<file path="config.mk">
export PLATFORM = asap7
export DESIGN_NAME = cam_capture_ctrl
export DESIGN_NICKNAME = d
export VERILOG_FILES = /design/src/rtl/cam_capture_ctrl_pkg.sv /design/src/rtl/cam_capture_ctrl_sync_edge.sv /design/src/rtl/cam_capture_ctrl.sv
export SDC_FILE = /design/constraint.sdc
export NUM_CORES = 1
export LEC_CHECK = 0
export BUFFER_PORTS_ARGS = -buffer_cell BUFx4_ASAP7_75t_R
export CAP_MARGIN = 25
export CORE_UTILIZATION = 35
export CORNER = WC
export CTS_CLUSTER_SIZE = 30
export DETAILED_ROUTE_END_ITERATION = 12
export GPL_ROUTABILITY_DRIVEN = 0
export MAX_ROUTING_LAYER = M5
export SLEW_MARGIN = 0
export SYNTH_ARGS = -nofsm -noshare
export SYNTH_HDL_FRONTEND = slang
export SYNTH_SLANG_ARGS = --single-unit
</file>
<file path="constraint.sdc">
# times in ps, capacitances in fF
create_clock -name clk -period 1440 [get_ports clk]
set_clock_uncertainty 10 [all_clocks]
set_input_delay 72 -clock clk [delete_from_list [all_inputs] [get_ports clk]]
set_output_delay 72 -clock clk [all_outputs]
set_load 10 [all_outputs]
</file>
<file path="src/rtl/cam_capture_ctrl_pkg.sv">
// Shared encodings and defaults for the OV7670 frame capture sequencer.
package cam_capture_ctrl_pkg;

    localparam logic [2:0] ST_IDLE    = 3'd0;
    localparam logic [2:0] ST_WAIT_VS = 3'd1;
    localparam logic [2:0] ST_CAPTURE = 3'd2;
    localparam logic [2:0] ST_DONE    = 3'd3;
    localparam logic [2:0] ST_ERROR   = 3'd4;

    typedef logic [1:0] err_t;

    localparam err_t ERR_NONE     = 2'd0;
    localparam err_t ERR_LINE_LEN = 2'd1;
    localparam err_t ERR_LINE_CNT = 2'd2;
    localparam err_t ERR_TIMEOUT  = 2'd3;

    localparam int H_PIX_DEF   = 160;
    localparam int V_LINES_DEF = 120;
    localparam int CNT_W_DEF   = 9;
    localparam int TIMEOUT_DEF = 1_000_000;

    // The first fault seen in a frame is the one reported for that frame.
    function automatic err_t err_first(input err_t held, input err_t fresh);
        return (held != ERR_NONE) ? held : fresh;
    endfunction

endpackage

</file>
<file path="src/rtl/cam_capture_ctrl_sync_edge.sv">
// Two-flop synchronizer for a camera timing signal, plus registered rise/fall pulses.
// level, rise and fall all change in the same cycle, three clocks after the input.
module cam_capture_ctrl_sync_edge (
    input  logic clk,
    input  logic rst,
    input  logic raw,
    output logic level,
    output logic rise,
    output logic fall
);

    logic meta;
    logic sync;
    logic dly;

    always_ff @(posedge clk or negedge rst) begin
        if (!rst) begin
            meta <= 1'b0;
            sync <= 1'b0;
            dly  <= 1'b0;
            rise <= 1'b0;
            fall <= 1'b0;
        end else begin
            meta <= raw;
            sync <= meta;
            dly  <= sync;
            rise <= sync & ~dly;
            fall <= ~sync & dly;
        end
    end

    assign level = dly;

endmodule

</file>
<file path="src/rtl/cam_capture_ctrl.sv">
// Frame sequencer for the OV7670 capture path: arms on request, aligns to vsync,
// gates datapath writes, checks frame geometry and swaps the display banks.
//
// state   | meaning
// IDLE    | waiting for cap_req
// WAIT_VS | armed, waiting for vsync fall (frame start)
// CAPTURE | frame in progress, datapath writes enabled
// DONE    | good frame: swap banks, count it (1 cycle)
// ERROR   | bad frame: banks untouched, err_code held (1 cycle)
module cam_capture_ctrl
    import cam_capture_ctrl_pkg::*;
#(
    parameter int H_PIX   = H_PIX_DEF,
    parameter int V_LINES = V_LINES_DEF,
    parameter int CNT_W   = CNT_W_DEF,
    parameter int TIMEOUT = TIMEOUT_DEF
) (
    input  logic       clk,
    input  logic       rst,
    input  logic       cap_req,
    input  logic       cont,
    input  logic       abort,
    input  logic       CAM_vsync,
    input  logic       CAM_href,
    input  logic       px_wr,
    output logic       cap_en,
    output logic       addr_clr,
    output logic       bank_wr,
    output logic       bank_rd,
    output logic       busy,
    output logic       frame_done,
    output logic [1:0] err_code,
    output logic [7:0] frame_cnt
);

    localparam int               WD_W     = $clog2(TIMEOUT + 1);
    localparam logic [CNT_W-1:0] CNT_MAX  = '1;
    localparam logic [CNT_W-1:0] PIX_TGT  = CNT_W'(H_PIX);
    localparam logic [CNT_W-1:0] LINE_TGT = CNT_W'(V_LINES);
    localparam logic [WD_W-1:0]  WD_LOAD  = WD_W'(TIMEOUT - 1);

    logic [2:0]       state;
    logic [2:0]       state_nx;
    logic             vs_lvl;
    logic             vs_rise;
    logic             vs_fall;
    logic             hr_lvl;
    logic             hr_rise;
    logic             hr_fall;
    logic [CNT_W-1:0] pix_cnt;
    logic [CNT_W-1:0] line_cnt;
    logic [WD_W-1:0]  wdog;
    err_t             frame_err;
    logic             bank;

    logic wd_active;
    logic timeout;
    logic rearm;
    logic frame_start;
    logic frame_end;
    logic line_bad;
    logic count_bad;
    logic pix_take;

    cam_capture_ctrl_sync_edge u_vs_sync (
        .clk   (clk),
        .rst   (rst),
        .raw   (CAM_vsync),
        .level (vs_lvl),
        .rise  (vs_rise),
        .fall  (vs_fall)
    );

    cam_capture_ctrl_sync_edge u_hr_sync (
        .clk   (clk),
        .rst   (rst),
        .raw   (CAM_href),
        .level (hr_lvl),
        .rise  (hr_rise),
        .fall  (hr_fall)
    );

    always_comb begin
        wd_active   = (state == ST_WAIT_VS) || (state == ST_CAPTURE);
        timeout     = wd_active && (wdog == '0);
        rearm       = (state_nx == ST_WAIT_VS) && (state != ST_WAIT_VS);
        frame_start = (state == ST_WAIT_VS) && vs_fall && !abort && !timeout;
        frame_end   = (state == ST_CAPTURE) && vs_rise && !abort && !timeout;
        line_bad    = (state == ST_CAPTURE) && hr_fall && (pix_cnt != PIX_TGT);
        count_bad   = frame_end && (frame_err == ERR_NONE) && (line_cnt != LINE_TGT);
        // Pixels only count inside an active line and outside vertical blanking.
        pix_take    = px_wr && hr_lvl && !vs_lvl && (pix_cnt != CNT_MAX);
    end

    always_comb begin
        state_nx = state;
        if (abort) begin
            state_nx = ST_IDLE;
        end else begin
            case (state)
                ST_IDLE: begin
                    if (cap_req) state_nx = ST_WAIT_VS;
                end
                ST_WAIT_VS: begin
                    if (timeout)      state_nx = ST_ERROR;
                    else if (vs_fall) state_nx = ST_CAPTURE;
                end
                ST_CAPTURE: begin
                    if (timeout) begin
                        state_nx = ST_ERROR;
                    end else if (frame_end) begin
                        state_nx = ((frame_err == ERR_NONE) && !count_bad) ? ST_DONE : ST_ERROR;
                    end
                end
                ST_DONE, ST_ERROR: begin
                    state_nx = cont ? ST_WAIT_VS : ST_IDLE;
                end
                default: state_nx = ST_IDLE;
            endcase
        end
    end

    // cap_en follows the next state so writes open on the cycle after addr_clr
    // and close on the same edge that leaves CAPTURE.
    always_ff @(posedge clk or negedge rst) begin
        if (!rst) begin
            state  <= ST_IDLE;
            cap_en <= 1'b0;
        end else begin
            state  <= state_nx;
            cap_en <= (state_nx == ST_CAPTURE);
        end
    end

    always_ff @(posedge clk or negedge rst) begin
        if (!rst) begin
            wdog <= '0;
        end else if (rearm) begin
            wdog <= WD_LOAD;
        end else if (wd_active && !timeout) begin
            wdog <= wdog - 1'b1;
        end
    end

    always_ff @(posedge clk or negedge rst) begin
        if (!rst) begin
            pix_cnt  <= '0;
            line_cnt <= '0;
        end else if (frame_start) begin
            pix_cnt  <= '0;
            line_cnt <= '0;
        end else if (state == ST_CAPTURE) begin
            if (hr_rise) begin
                pix_cnt <= '0;
            end else if (pix_take) begin
                pix_cnt <= pix_cnt + 1'b1;
            end
            if (hr_fall && (line_cnt != CNT_MAX)) begin
                line_cnt <= line_cnt + 1'b1;
            end
        end
    end

    // frame_err decides DONE vs ERROR for the current frame; err_code is the
    // sticky copy the host sees, which survives an ERROR re-arm.
    always_ff @(posedge clk or negedge rst) begin
        if (!rst) begin
            frame_err <= ERR_NONE;
        end else if (frame_start) begin
            frame_err <= ERR_NONE;
        end else if (line_bad) begin
            frame_err <= err_first(frame_err, ERR_LINE_LEN);
        end
    end

    always_ff @(posedge clk or negedge rst) begin
        if (!rst) begin
            err_code <= ERR_NONE;
        end else if (!abort) begin
            if ((state == ST_IDLE) && cap_req) begin
                err_code <= ERR_NONE;
            end else if (timeout) begin
                err_code <= ERR_TIMEOUT;
            end else if (line_bad && (frame_err == ERR_NONE)) begin
                err_code <= ERR_LINE_LEN;
            end else if (count_bad) begin
                err_code <= ERR_LINE_CNT;
            end else if (state == ST_DONE) begin
                err_code <= ERR_NONE;
            end
        end
    end

    always_ff @(posedge clk or negedge rst) begin
        if (!rst) begin
            bank      <= 1'b0;
            frame_cnt <= 8'd0;
        end else if ((state == ST_DONE) && !abort) begin
            bank      <= ~bank;
            frame_cnt <= frame_cnt + 8'd1;
        end
    end

    assign addr_clr   = frame_start;
    assign busy       = (state != ST_IDLE);
    assign frame_done = (state == ST_DONE) && !abort;
    assign bank_wr    = bank;
    assign bank_rd    = ~bank;

endmodule
</file>
## After elaboration in Yosys (flattened, before gate mapping)

Index checks and enable logic that the tools add are counted.
Widths: inputs -> output; s select.

| word-level totals | value |
|---|---|
| memory bits (read-only) | 0 |
| output and inout port bits | 16 |
| input bits | 8 |
| bits in latches | 0 |
| memories | 0 |
| flip-flop bits (word level) | 65 |
| RAM bits | 0 |
| logic and storage cells | 113 |

| cells by class | value |
|---|---|
| add/subtract/negate cells | 4 |
| shifts and indexed selects | 0 |
| divide/modulo/power cells | 0 |
| muxes and demuxes | 26 |
| equality and inequality tests | 12 |
| reduce and logical (&&, ||, !) cells | 42 |
| $mul | 0 |
| magnitude comparators | 0 |
| bitwise gates (word level) | 10 |

Operators by type and width:

| operator | number |
|---|---|
| $mux 9 | 7 |
| $mux 20 | 2 |
| $logic_and 1x1->1 | 21 |
| $mux 3 | 7 |
| $logic_not 20->1 | 1 |
| $sub 20x1->20 const B | 1 |
| $add 9x1->9 const B | 2 |
| $ne 9x9->1 const B | 2 |
| $mux 2 | 8 |
| $pmux 3 s4 | 1 |
| $reduce_bool 2->1 | 5 |
| $eq 3x2->1 const B | 3 |
| $ne 9x7->1 const B | 1 |
| $ne 9x8->1 const B | 1 |
| $add 8x1->8 const B | 1 |
| $reduce_and 2->1 | 4 |
| $eq 3x1->1 const B | 2 |
| $not 1->1 | 6 |
| $reduce_bool 3->1 | 2 |
| $reduce_bool 5->1 | 1 |
| $and 1x1->1 | 4 |
| $logic_not 1->1 | 4 |
| $eq 3x3->1 const B | 1 |
| $logic_not 3->1 | 1 |
| 6 further kinds | 6 |

## Depth between registers and ports, before layout

Gate-level depths: netlist of run 1.

| depth | value |
|---|---|
| depth in word-level cells | 17 |
| depth in mapped cells | 8 |
| gate-level depth less buffers | 6 |

## Cells and area by module

From an unflattened synthesis of run 1, not the netlist that was laid out.

| second synthesis, totals | value |
|---|---|
| cells, all modules | 346 |
| area total of the unflattened synthesis | 50.899 um^2 |

By module, submodules not included:

| module | area an instance (um^2) | seq. area each (um^2) | cells an instance | times used |
|---|---|---|---|---|
| cam_capture_ctrl | 45.825 | 20.470 | 320 | 1 |
| cam_capture_ctrl_sync_edge | 2.537 | 1.895 | 13 | 2 |

## Least setup slack after synthesis of run 1

OpenSTA, ideal clock, no wires.

| timing | value |
|---|---|
| path type | flip-flop to output port |
| start | register wdog[1] |
| end | output port addr_clr |
| arrival | 395.8 ps |
| path buffers | 1 |
| path slack | 962.2 ps |
| data required time | 1358.0 ps |
| stages on the path, launching flop included | 7 |
| cell sequence | DFFASRHQNx1 > AND4x2 > AND5x2 > AOI21x1 > NAND2x1 > BUFx6f > INVx2 |

| between the ends | value |
|---|---|
| word-level cells in the longest chain between the ends | 4 |

RTL lines:

| what | line | RTL |
|---|---|---|
| start: declaration | cam_capture_ctrl.sv:52 | `logic [WD_W-1:0] wdog;` |
| start signal: assignment | cam_capture_ctrl.sv:141 | `wdog <= wdog - 1'b1;` |
| $logic_not 20->1 | cam_capture_ctrl.sv:85 | `timeout = wd_active && (wdog == '0);` |
| $logic_and 1x1->1 | cam_capture_ctrl.sv:85 |  |
| $logic_not 1->1 | cam_capture_ctrl.sv:87 | `frame_start = (state == ST_WAIT_VS) && vs_fall && !abort && !timeout;` |
| $logic_and 1x1->1 | cam_capture_ctrl.sv:87 |  |
| end: declaration | cam_capture_ctrl.sv:27 | `output logic addr_clr,` |

Every way passes these cells.

## Worst setup path after layout of run 1

| timing | value |
|---|---|
| start | register state[1] |
| end | output port addr_clr |

| between the ends | value |
|---|---|
| word-level cells in the longest chain between the ends | 5 |
| elaborated cells on any way between the ends | 8 |
| classes of those cells | eq/ne (2); reduce/logical (6) |

RTL lines:

| what | line | RTL |
|---|---|---|
| start: declaration | cam_capture_ctrl.sv:42 | `logic [2:0] state;` |
| start signal: assignment | cam_capture_ctrl.sv:130 | `state <= state_nx;` |
| $eq 3x1->1 or $eq 3x2->1 (tied branches) | cam_capture_ctrl.sv:84, cam_capture_ctrl.sv:87 |  |
| $logic_or 1x1->1 | cam_capture_ctrl.sv:84 | `wd_active = (state == ST_WAIT_VS) \|\| (state == ST_CAPTURE);` |
| $logic_and 1x1->1 | cam_capture_ctrl.sv:85 |  |
| $logic_not 1->1 | cam_capture_ctrl.sv:87 |  |
| $logic_and 1x1->1 (*) | cam_capture_ctrl.sv:87 |  |

Mark *: on every way between the ends. The rest lies on a longest branch, timed or not.

==> results.py, run 1 <==
metrics = {
    "status": {
        "outcome": "complete, no violations",
    },
    "global_routing": {
        "grt.total_usage_pct": 7.30,
        "grt_max_degree": 65,
        "grt_overflow": 0,
        "grt_pass1_wl_mm": 1.44,
        "grt_pass1_vias": 3148,
    },
    "power_and_ir_drop": {
        "switchingPower_mw": 0.0316,
        "leakage_nw": 597,
        "ir_drop_mv": 0.536,
        "power_density_nw_per_um2": 1640,
        "clockPowerShare_pct": 37.0,
        "seq_power_share_pct": 41.1,
        "p_sw_share_pct": 32.2,
        "p_int_mw": 0.0660,
        "combPwrFrac_pct": 21.9,
    },
    "setup_path": {
        "worst-r2r-cell-count": 5,
        "r2r_end": "line_cnt[3]",
        "arrival_ps": 648,
        "required_ps": 1358,
        "start_kind": "flip-flop",
        "regToRegSetupSlack_ps": 885,
        "worstReg2RegStart": "state[1]",
        "worst-path-max-fanout": 13,
        "end_kind": "output port",
        "worstSetupPathType": "flip-flop to output port",
    },
    "logic_synthesis": {
        "yosys_warnings": 1,
        "synth_top_cell_by_area": "DFFASRHQNx1",
        "yosysSeqAreaShare_pct": 47.1,
        "synth-simple-area-share_pct": 24.9,
        "syn-cell-area_sq_um": 51.5,
        "synth.avg_cell_area_sq_um": 0.149,
        "synthAdderAreaFrac_pct": 0,
        "yosysUniqueCellTypes": 36,
        "yosys.area.top_type_share_pct": 47.1,
        "synth_comb_area_leader": "simple AND/OR/NAND/NOR gates",
        "async_reset_ff_share_pct": 100,
        "yosys_register_bits": 64,
        "synth_top_cells_by_area": "DFFASRHQNx1, AND3x1, INVx1, OAI21x1, AND2x2",
        "netlist_instances": 345,
        "ys.flop_type": "DFFASRHQNx1",
        "synth_xor_area_share_pct": 6.28,
        "synth_compound_area_share_pct": 14.6,
    },
    "floorplan": {
        "core_sq_um": 144,
        "io_pins": 24,
        "die_x_um": 14.1,
        "die_area_sq_um": 200,
        "rows": 44,
        "fp.dieH_um": 14.1,
        "initial_utilization_pct": 35.9,
    },
    "sta": {
        "finalSetupTns_ps": 0,
        "setup_viol": 0,
        "fmax_mhz": 1370,
        "hold_viol": 0,
        "fin_crit_sh_pct": 50.7,
        "fin_crit_ps": 730,
        "maxSlewViolCount": 0,
        "rsz0062_at_grt": "no",
        "worst_pin_slew_ps": 230,
        "relSlewSlack_pct": 28.2,
    },
    "route": {
        "antenna_left": 0,
        "dr_wl_m3_um": 438,
        "via_count": 3322,
        "drcViolationCount": 0,
        "wire_per_inst_um": 1.67,
        "drt-pass1-iter-count": 4,
        "via_per_inst": 6.39,
        "m2Wirelength_um": 357,
        "finalWirelength_um": 870,
        "drt_iter0_drc": 98,
        "m4_length_um": 51,
    },
    "hold_path": {
        "holdPathEnd": "u_vs_sync.meta",
        "min_path_type": "primary input to flip-flop",
        "min_path_cells": 2,
        "hp-start": "CAM_vsync",
    },
    "clock_network": {
        "htreeDepth": 3,
        "cts_hold_buffers": 3,
        "cts_tree": "built",
        "cts.sinks": 64,
        "cts_buffers": 9,
        "clk_latency_ps": 90,
        "clockRootBuffer": "BUFx4",
        "clk_path_buf_depth": 2,
        "cts_setup_buffers": 0,
        "ctsResizeCount": 0,
        "path_clk_slew_ps": 30,
    },
    "layout": {
        "syn2layout_area_growth_pct": 16.6,
        "diodes": 0,
        "final_cell_area_sq_um": 60.1,
        "nets": 435,
        "layout-drive-gt1-share_pct": 25.9,
    },
    "placement": {
        "dpl-instance-area_sq_um": 57.7,
        "portBuffers": 23,
        "dp.final_hpwl_um": 632,
    },
    "run": {
        "cap_viol_max_count": 0,
    },
}
==> critical path: stages (launching register included) <==
cell	delay (ps)
DFFASRHQNx1	149
XOR2x2	78
AND5x2	87
AOI21x1	51
NAND2x1	85
INVx2	38
BUFx4	65
==> state kept, by name (all words and copies together) (netlist names), 2 cells and up <==
register   count
line_cnt       9
wdog          20
frame_cnt      8
pix_cnt        9
err_code       2
state          3
==> synth_stat cells (9+ instances only) <==
| master | instances |
|---|---|
| NOR2x1 | 9 |
| DFFASRHQNx1 | 64 |
| OR4x1 | 9 |
| NAND2x1 | 16 |
| AND2x2 | 19 |
| AND3x1 | 24 |
| OR3x1 | 15 |
| INVx1 | 47 |
| XNOR2x2 | 10 |
| AOI21x1 | 12 |
| BUFx2 | 10 |
| AO21x1 | 15 |
| OAI21x1 | 15 |
| AND4x1 | 13 |
==> how the worst max path moves through the flow <==
| stage | startpoint | to | cells past startpoint |
|---|---|---|---|
| 2_1_floorplan | wdog[1] | addr_clr | 6 |
| 3_3_place_gp | state[1] | addr_clr | 6 |
| 3_5_place_dp | state[1] | addr_clr | 6 |
| 4_1_cts | state[1] | addr_clr | 6 |
| 5_1_grt | state[1] | addr_clr | 6 |
| 6_report | state[1] | addr_clr | 6 |
==> per-layer routing <==
metal  GRT usage [%]  share of wire, %  vias to the layer above
M3              11.1                50                       97
M5              1.71               2.5                        0
M6                 -                 0                        0
M4              1.96               5.9                       25
M7                 -                 0                        -
M1                 -                 -                     1280
M2              12.7                41                     1920
==> cell type report <==
type / instances / area [sq um]
Tap cell: 88 / 2.57
Multi-Input combinational cell: 214 / 23.6
Tie cell: 64 / 2.80
Sequential cell: 64 / 24.3
Fill cell: 713 / 83.6
Timing Repair Buffer: 26 / 2.57
Inverter: 48 / 2.11
Clock buffer: 16 / 2.20
==> per-stage QoR <==
step	instances	hold WS [ps]	worst slack [ps]	power, mW	utilization (%)
2_1_floorplan	408	33.8	962	0.0581	-
3_3_place_gp	501	58.5	816	0.0623	40.1
3_5_place_dp	501	60.4	811	0.0627	40.1
4_1_cts	520	5.11	708	0.0990	41.8
5_1_grt	520	1.88	682	0.101	41.8
6_report	520	9.50	710	0.0983	41.8
==> power groups by stage <==
stage	logic (mW)	registers (mW)	clock network, mW
after global placement	0.0214	0.0409	0
final	0.0216	0.0404	0.0363
after floorplan	0.0177	0.0404	0
after CTS	0.0217	0.0404	0.0370
after detailed placement	0.0215	0.0411	0
after global routing	0.0226	0.0407	0.0381
==> cells by family (layout without fill, tap and decap cells) <==
logic type | after synthesis | count (layout)
AOI/OAI and AO/OA | 65 | 65
xor gates and xnor gates | 20 | 20
buffers and inverters | 66 | 90
DFF | 64 | 64
other | 1 | 64
and+or+nand+nor | 129 | 129
==> layout by cell type, fill, tap and decap left out, drive strengths merged, types with 4 or more instances in the layout <==
cell | synthesis | final
DFFASRHQN | 64 | 64
AO21 | 15 | 15
BUF | 18 | 42
AND5 | 7 | 7
XOR2 | 8 | 8
AND2 | 19 | 19
OR4 | 9 | 9
NAND2 | 16 | 16
OR5 | 4 | 4
OA21 | 8 | 8
INV | 48 | 48
OR3 | 15 | 15
NOR2 | 9 | 9
AOI21 | 12 | 12
AND3 | 26 | 26
TIEHI | 1 | 64
XNOR2 | 12 | 12
OR2 | 4 | 4
OAI21 | 15 | 15
OA211 | 8 | 8
AND4 | 17 | 17
No activity file was read; power rests on OpenSTA's default activity.
==> run 2: changes to the inputs <==
Clock period 1440 ps to 753 ps, I/O delays scaled along.
==> results.py, run 2 (synthesized netlist as in run 1, its figures left out) <==
metrics = {
    "status": {
        "outcome": "complete, no violations",
    },
    "layout": {
        "syn2layout_area_growth_pct": 17.0,
        "final_cell_area_sq_um": 60.3,
        "reg_top3": "wdog: 20 flops, line_cnt: 9 flops, pix_cnt: 9 flops",
        "final_cell_mix": "DFFASRHQNx1, TIEHIx1, INVx1, BUFx4, AND3x1",
        "nets": 441,
        "diodes": 0,
        "top_register": "wdog",
        "layout-drive-gt1-share_pct": 26.9,
        "largest_reg_flops": 20,
        "fill_cells": 740,
    },
    "power_and_ir_drop": {
        "p_sw_share_pct": 33.5,
        "ir_drop_mv": 0.884,
        "combPwrFrac_pct": 22.7,
        "power_density_nw_per_um2": 3010,
        "clockPowerShare_pct": 34.9,
        "leakage_nw": 597,
        "seq_power_share_pct": 42.4,
        "p_int_mw": 0.120,
        "switchingPower_mw": 0.0609,
    },
    "sta": {
        "maxSlewViolCount": 0,
        "rsz0062_at_grt": "no",
        "fin_crit_sh_pct": 92.9,
        "hold_viol": 0,
        "finalSetupTns_ps": 0,
        "setup_viol": 0,
        "fmax_mhz": 1430,
        "whs_ps": 3.67,
        "worst_pin_slew_ps": 231,
        "fin_crit_ps": 699,
        "relSlewSlack_pct": 27.9,
    },
    "clock_network": {
        "cts_tree": "built",
        "path_clk_slew_ps": 31,
        "cts.sinks": 64,
        "htreeDepth": 3,
        "clk_latency_ps": 91,
        "cts_setup_buffers": 0,
        "clockRootBuffer": "BUFx4",
        "cts_buffers": 9,
        "ctsResizeCount": 0,
        "clk_path_buf_depth": 2,
    },
    "route": {
        "via_count": 3309,
        "wire_per_inst_um": 1.66,
        "drt-pass1-iter-count": 3,
        "via_per_inst": 6.29,
        "drcViolationCount": 0,
        "drt_iter0_drc": 83,
        "antenna_left": 0,
        "finalWirelength_um": 873,
    },
    "floorplan": {
        "rows": 44,
        "initial_utilization_pct": 35.9,
        "die_x_um": 14.1,
        "die_area_sq_um": 200,
        "io_pins": 24,
        "fp.dieH_um": 14.1,
        "core_sq_um": 144,
    },
    "placement": {
        "dp.final_hpwl_um": 628,
        "dpl-instance-area_sq_um": 57.7,
        "portBuffers": 23,
    },
    "setup_path": {
        "worst-r2r-cell-count": 6,
        "start_kind": "flip-flop",
        "required_ps": 705,
        "worst-path-max-fanout": 13,
        "r2r_end": "frame_err[0]",
        "arrival_ps": 652,
        "end_kind": "output port",
        "worstSetupPathType": "flip-flop to output port",
        "worstReg2RegStart": "state[1]",
        "regToRegSetupSlack_ps": 198,
    },
    "global_routing": {
        "grt_max_degree": 65,
        "grt_pass1_wl_mm": 1.46,
        "grt_overflow": 0,
        "grt.total_usage_pct": 7.53,
        "grt_pass1_vias": 3193,
    },
    "run": {
        "cap_viol_max_count": 0,
    },
    "hold_path": {
        "min_path_type": "primary input to async pin",
    },
}
[run 2: cell types whose count changed in the layout (fill, tap and decap cells not counted), sizes merged]
| cell | previous run | this run |
|---|---|---|
| INV | 48 | 49 |
| BUF | 42 | 47 |
[run 2: what timing repair did]
action                                 CTS  global route
hold buffers                             9             0
endpoints found under the hold margin   68             0
setup endpoints to repair                0             0
[run 2: worst max-delay path by stage]
| stage | slack [ps] | startpoint | depth (start not counted) | end |
|---|---|---|---|---|
| after CTS | 48 | state[1] | 6 | addr_clr |
| after floorplan | 282 | wdog[1] | 7 | frame_err[0] |
| after global routing | 17 | state[1] | 6 | addr_clr |
| final | 54 | state[1] | 6 | addr_clr |
| after detailed placement | 159 | state[1] | 6 | addr_clr |
| after global placement | 164 | state[1] | 6 | addr_clr |
[run 2: power groups by stage]
stage	registers (mW)	clock network, mW	logic, mW
after floorplan	0.0771	0	0.0335
after global placement	0.0782	0	0.0406
after detailed placement	0.0783	0	0.0409
after CTS	0.0769	0.0647	0.0415
after global routing	0.0778	0.0677	0.0432
final	0.0769	0.0634	0.0413
[run 2: stage by stage]
| step | total power [mW] | instances | setup WS, ps | util, % |
|---|---|---|---|---|
| finish | 0.182 | 526 | 53.7 | 42.0 |
| global route | 0.189 | 526 | 17.2 | 42.0 |
| CTS | 0.183 | 526 | 48.1 | 42.0 |
| detailed placement | 0.119 | 501 | 159 | 40.1 |
| global placement | 0.119 | 501 | 164 | 40.1 |
| floorplan | 0.111 | 408 | 282 | - |
[run 2: per-layer routing]
layer	up-vias	wire, um	GRT usage (%)
M6	0	0	-
M3	108	439	11.3
M2	1890	355	12.8
M1	1291	-	-
M5	0	17	1.54
M7	-	0	-
M4	20	60	2.71
[run 2: layout make-up]
cell class | count | area (sq um) | share of cell area [%]
tie cells | 64 | 2.80 | 4.64
multi-input cells | 214 | 23.6 | 39.1
clock buffers | 15 | 1.90 | 3.14
flip-flops and latches | 64 | 24.3 | 40.2
inverters | 48 | 2.11 | 3.51
well taps | 88 | 2.57 | 4.26
clock inverters | 1 | 0.0729 | 0.121
repair buffers | 32 | 3.00 | 4.98
[run 2: critical path: stages, from the launching register on]
cell and delay (ps):
DFFASRHQNx1 148, XOR2x2 78, AND5x2 87, AOI21x1 52, NAND2x1 86, INVx2 38
BUFx4 65
==> run 3: changes to the inputs <==
Settings changed: ABC_AREA set to 1, PLACE_DENSITY set to 0.6.
==> results.py, run 3 <==
metrics = {
    "clock_network": {
        "cts_buffers": 9,
        "ctsResizeCount": 0,
        "cts_tree": "built",
        "clockRootBuffer": "BUFx4",
        "cts_setup_buffers": 0,
        "htreeDepth": 3,
        "clk_path_buf_depth": 2,
        "clk_latency_ps": 90,
        "cts.sinks": 64,
        "path_clk_slew_ps": 33,
    },
    "logic_synthesis": {
        "yosys_warnings": 1,
        "yosysSeqAreaShare_pct": 42.6,
        "async_reset_ff_share_pct": 100,
        "yosys.area.top_type_share_pct": 42.6,
        "synth_top_cells_by_area": "DFFASRHQNx1, NAND2x1, NOR2x1, OAI21x1, INVx1",
        "syn-cell-area_sq_um": 56.9,
        "ys.flop_type": "DFFASRHQNx1",
        "netlist_instances": 413,
        "yosys.cell_count.top_type": "INVx1",
        "synth.avg_cell_area_sq_um": 0.138,
        "yosysUniqueCellTypes": 27,
        "synth_top_cell_by_area": "DFFASRHQNx1",
        "yosys_register_bits": 64,
        "synth_commonest_cells": "INVx1, DFFASRHQNx1, NAND2x1, NOR2x1, OAI21x1",
    },
    "layout": {
        "reg_top3": "wdog: 20 flops, line_cnt: 9 flops, pix_cnt: 9 flops",
        "syn2layout_area_growth_pct": 16.8,
        "fin_cells": 612,
        "layout-drive-gt1-share_pct": 21.0,
        "top_register": "wdog",
        "nets": 523,
        "final_common_cell": "INVx1",
        "fill_cells": 811,
        "final_core_util_pct": 42.2,
        "diodes": 0,
        "final_cell_mix": "INVx1, DFFASRHQNx1, TIEHIx1, NAND2x1, NOR2x1",
        "largest_reg_flops": 20,
    },
    "route": {
        "via_per_inst": 5.85,
        "finalWirelength_um": 949,
        "drt-pass1-iter-count": 3,
        "drt_iter0_drc": 54,
        "wire_per_inst_um": 1.55,
        "drcViolationCount": 0,
        "antenna_left": 0,
        "via_count": 3581,
    },
    "global_routing": {
        "grt_pass1_wl_mm": 1.65,
        "grt.total_usage_pct": 7.71,
        "grt_overflow": 0,
        "grt_max_degree": 65,
        "grt_pass1_vias": 3629,
    },
    "power_and_ir_drop": {
        "combPwrFrac_pct": 30.6,
        "p_int_mw": 0.125,
        "p_sw_share_pct": 37.8,
        "seq_power_share_pct": 41.9,
        "clockPowerShare_pct": 27.5,
        "switchingPower_mw": 0.0764,
        "leakage_nw": 670,
        "ir_drop_mv": 0.821,
        "power_density_nw_per_um2": 3040,
    },
    "setup_path": {
        "cp_slowest_cell": "DFFASRHQNx1",
        "crit_chain": "NAND2x2 -> NOR2x2 -> NAND2x2 -> NOR2x2 -> NAND2x2 -> NAND2x2 -> INVx4 -> BUFx4",
        "start_kind": "flip-flop",
        "end_kind": "output port",
        "arrival_ps": 576,
        "cp_common_cell": "NAND2x2",
        "crit_buf_inv": 2,
        "required_ps": 705,
        "worstSetupPathType": "flip-flop to output port",
        "worst-path-max-fanout": 12,
        "cp_slowest_stage_delay_ps": 120,
        "path_delay_family": "simple AND/OR/NAND/NOR gates",
    },
    "sta": {
        "worst_pin_slew_ps": 229,
        "fin_crit_sh_pct": 82.9,
        "relSlewSlack_pct": 28.3,
        "whs_ps": 4.65,
        "fin_crit_ps": 624,
        "setup_viol": 0,
        "fmax_mhz": 1600,
        "rsz0062_at_grt": "no",
        "hold_viol": 0,
        "finalSetupTns_ps": 0,
        "maxSlewViolCount": 0,
    },
    "floorplan": {
        "initial_utilization_pct": 36.1,
        "die_x_um": 14.8,
        "fp.dieH_um": 14.8,
        "io_pins": 24,
        "rows": 46,
        "die_area_sq_um": 218,
        "core_sq_um": 158,
    },
    "status": {
        "outcome": "complete, no violations",
    },
    "placement": {
        "dp_cells": 587,
        "dp.final_hpwl_um": 724,
        "portBuffers": 23,
    },
    "run": {
        "cap_viol_max_count": 0,
    },
    "hold_path": {
        "min_path_type": "primary input to async pin",
    },
}
## run 3: cell count changes in the layout (fill, tap and decap cells not counted), sizes merged, moves of 5 or more
cell	delta
AND4	-14
XNOR2	-12
OR3	+5
OA211	-8
NAND3	+8
AND3	-14
INV	+25
NAND2	+46
XOR2	+9
OR4	-5
AOI21	+11
NOR2	+37
OAI21	+12
AND5	-7
## run 3: worst reg2reg max path, stage by stage (launching register included)
cell and delay (ps):
DFFASRHQNx1 120, NAND2x2 39, NOR2x2 28, NAND2x2 44
NOR2x2 41, NAND2x2 53, NAND2x2 47, INVx4 43
NOR2x2 77, NAND2x1 49, OAI21x1 22
## run 3: power groups by stage
| stage | sequential (mW) | clock [mW] | combinational (mW) |
|---|---|---|---|
| floorplan | 0.0865 | 0 | 0.0498 |
| global placement | 0.0860 | 0 | 0.0606 |
| detailed placement | 0.0862 | 0 | 0.0615 |
| CTS | 0.0848 | 0.0570 | 0.0623 |
| global route | 0.0855 | 0.0597 | 0.0654 |
| finish | 0.0847 | 0.0557 | 0.0619 |
## run 3: final cells by class
type / instances / area (sq um) / share of cell area (%)
clock buffers: 14 / 1.52 / 2.28
inverters: 72 / 3.22 / 4.84
flip-flops and latches: 64 / 24.3 / 36.5
repair buffers: 33 / 3.08 / 4.63
multi-input cells: 271 / 28.8 / 43.3
well taps: 92 / 2.68 / 4.03
tie cells: 64 / 2.80 / 4.21
clock inverters: 2 / 0.146 / 0.219
## run 3: what timing repair did
item                                    4_1_cts  5_1_grt
endpoints found under the setup margin        0        0
hold buffers                                  9        0
endpoints found under the hold margin        69        0
## run 3: kinds of logic (layout without fill, tap and decap cells)
| kind of cell | Yosys count | after routing | share of synthesized area (%) |
|---|---|---|---|
| XOR/XNOR | 17 | 17 | 4.79 |
| other | 1 | 64 | 0.0768 |
| AO/OA/AOI/OAI | 73 | 73 | 14.2 |
| AND/OR/NAND/NOR | 181 | 181 | 31.6 |
| flip-flops | 64 | 64 | 42.6 |
| buffers and inverters | 77 | 121 | 6.73 |
## run 3: final timing paths
kind | from | endpoint | slack, ps | cells past startpoint
hold reg to reg | u_vs_sync.meta | u_vs_sync.sync | 53 | 1
hold / removal | rst | wdog[9] | 5 | 2
max in group asynchronous | rst | u_vs_sync.rise | 668 | 2
setup / recovery | wdog[2] | addr_clr | 129 | 8
min in group clk | abort | err_code[1] | 23 | 4
setup reg to reg | wdog[2] | pix_cnt[3] | 171 | 10
## run 3: through the flow
step                      setup WS [ps]  power [mW]  cell area [sq um]
final                               129       0.202               66.5
after global routing                101       0.211               66.5
after CTS                           126       0.204               66.5
after detailed placement            176       0.148               64.2
after global placement              185       0.147               64.2
after floorplan                     236       0.136               59.7
## run 3: per-layer routing
metal  up-vias  GRT usage [%]  wire length, um
M1        1439              -                -
M2        2007           13.9              408
M3         113           11.7              471
M4          22           1.33               50
M5           0           1.95               18
M6           0              -                0
M7           -              -                0
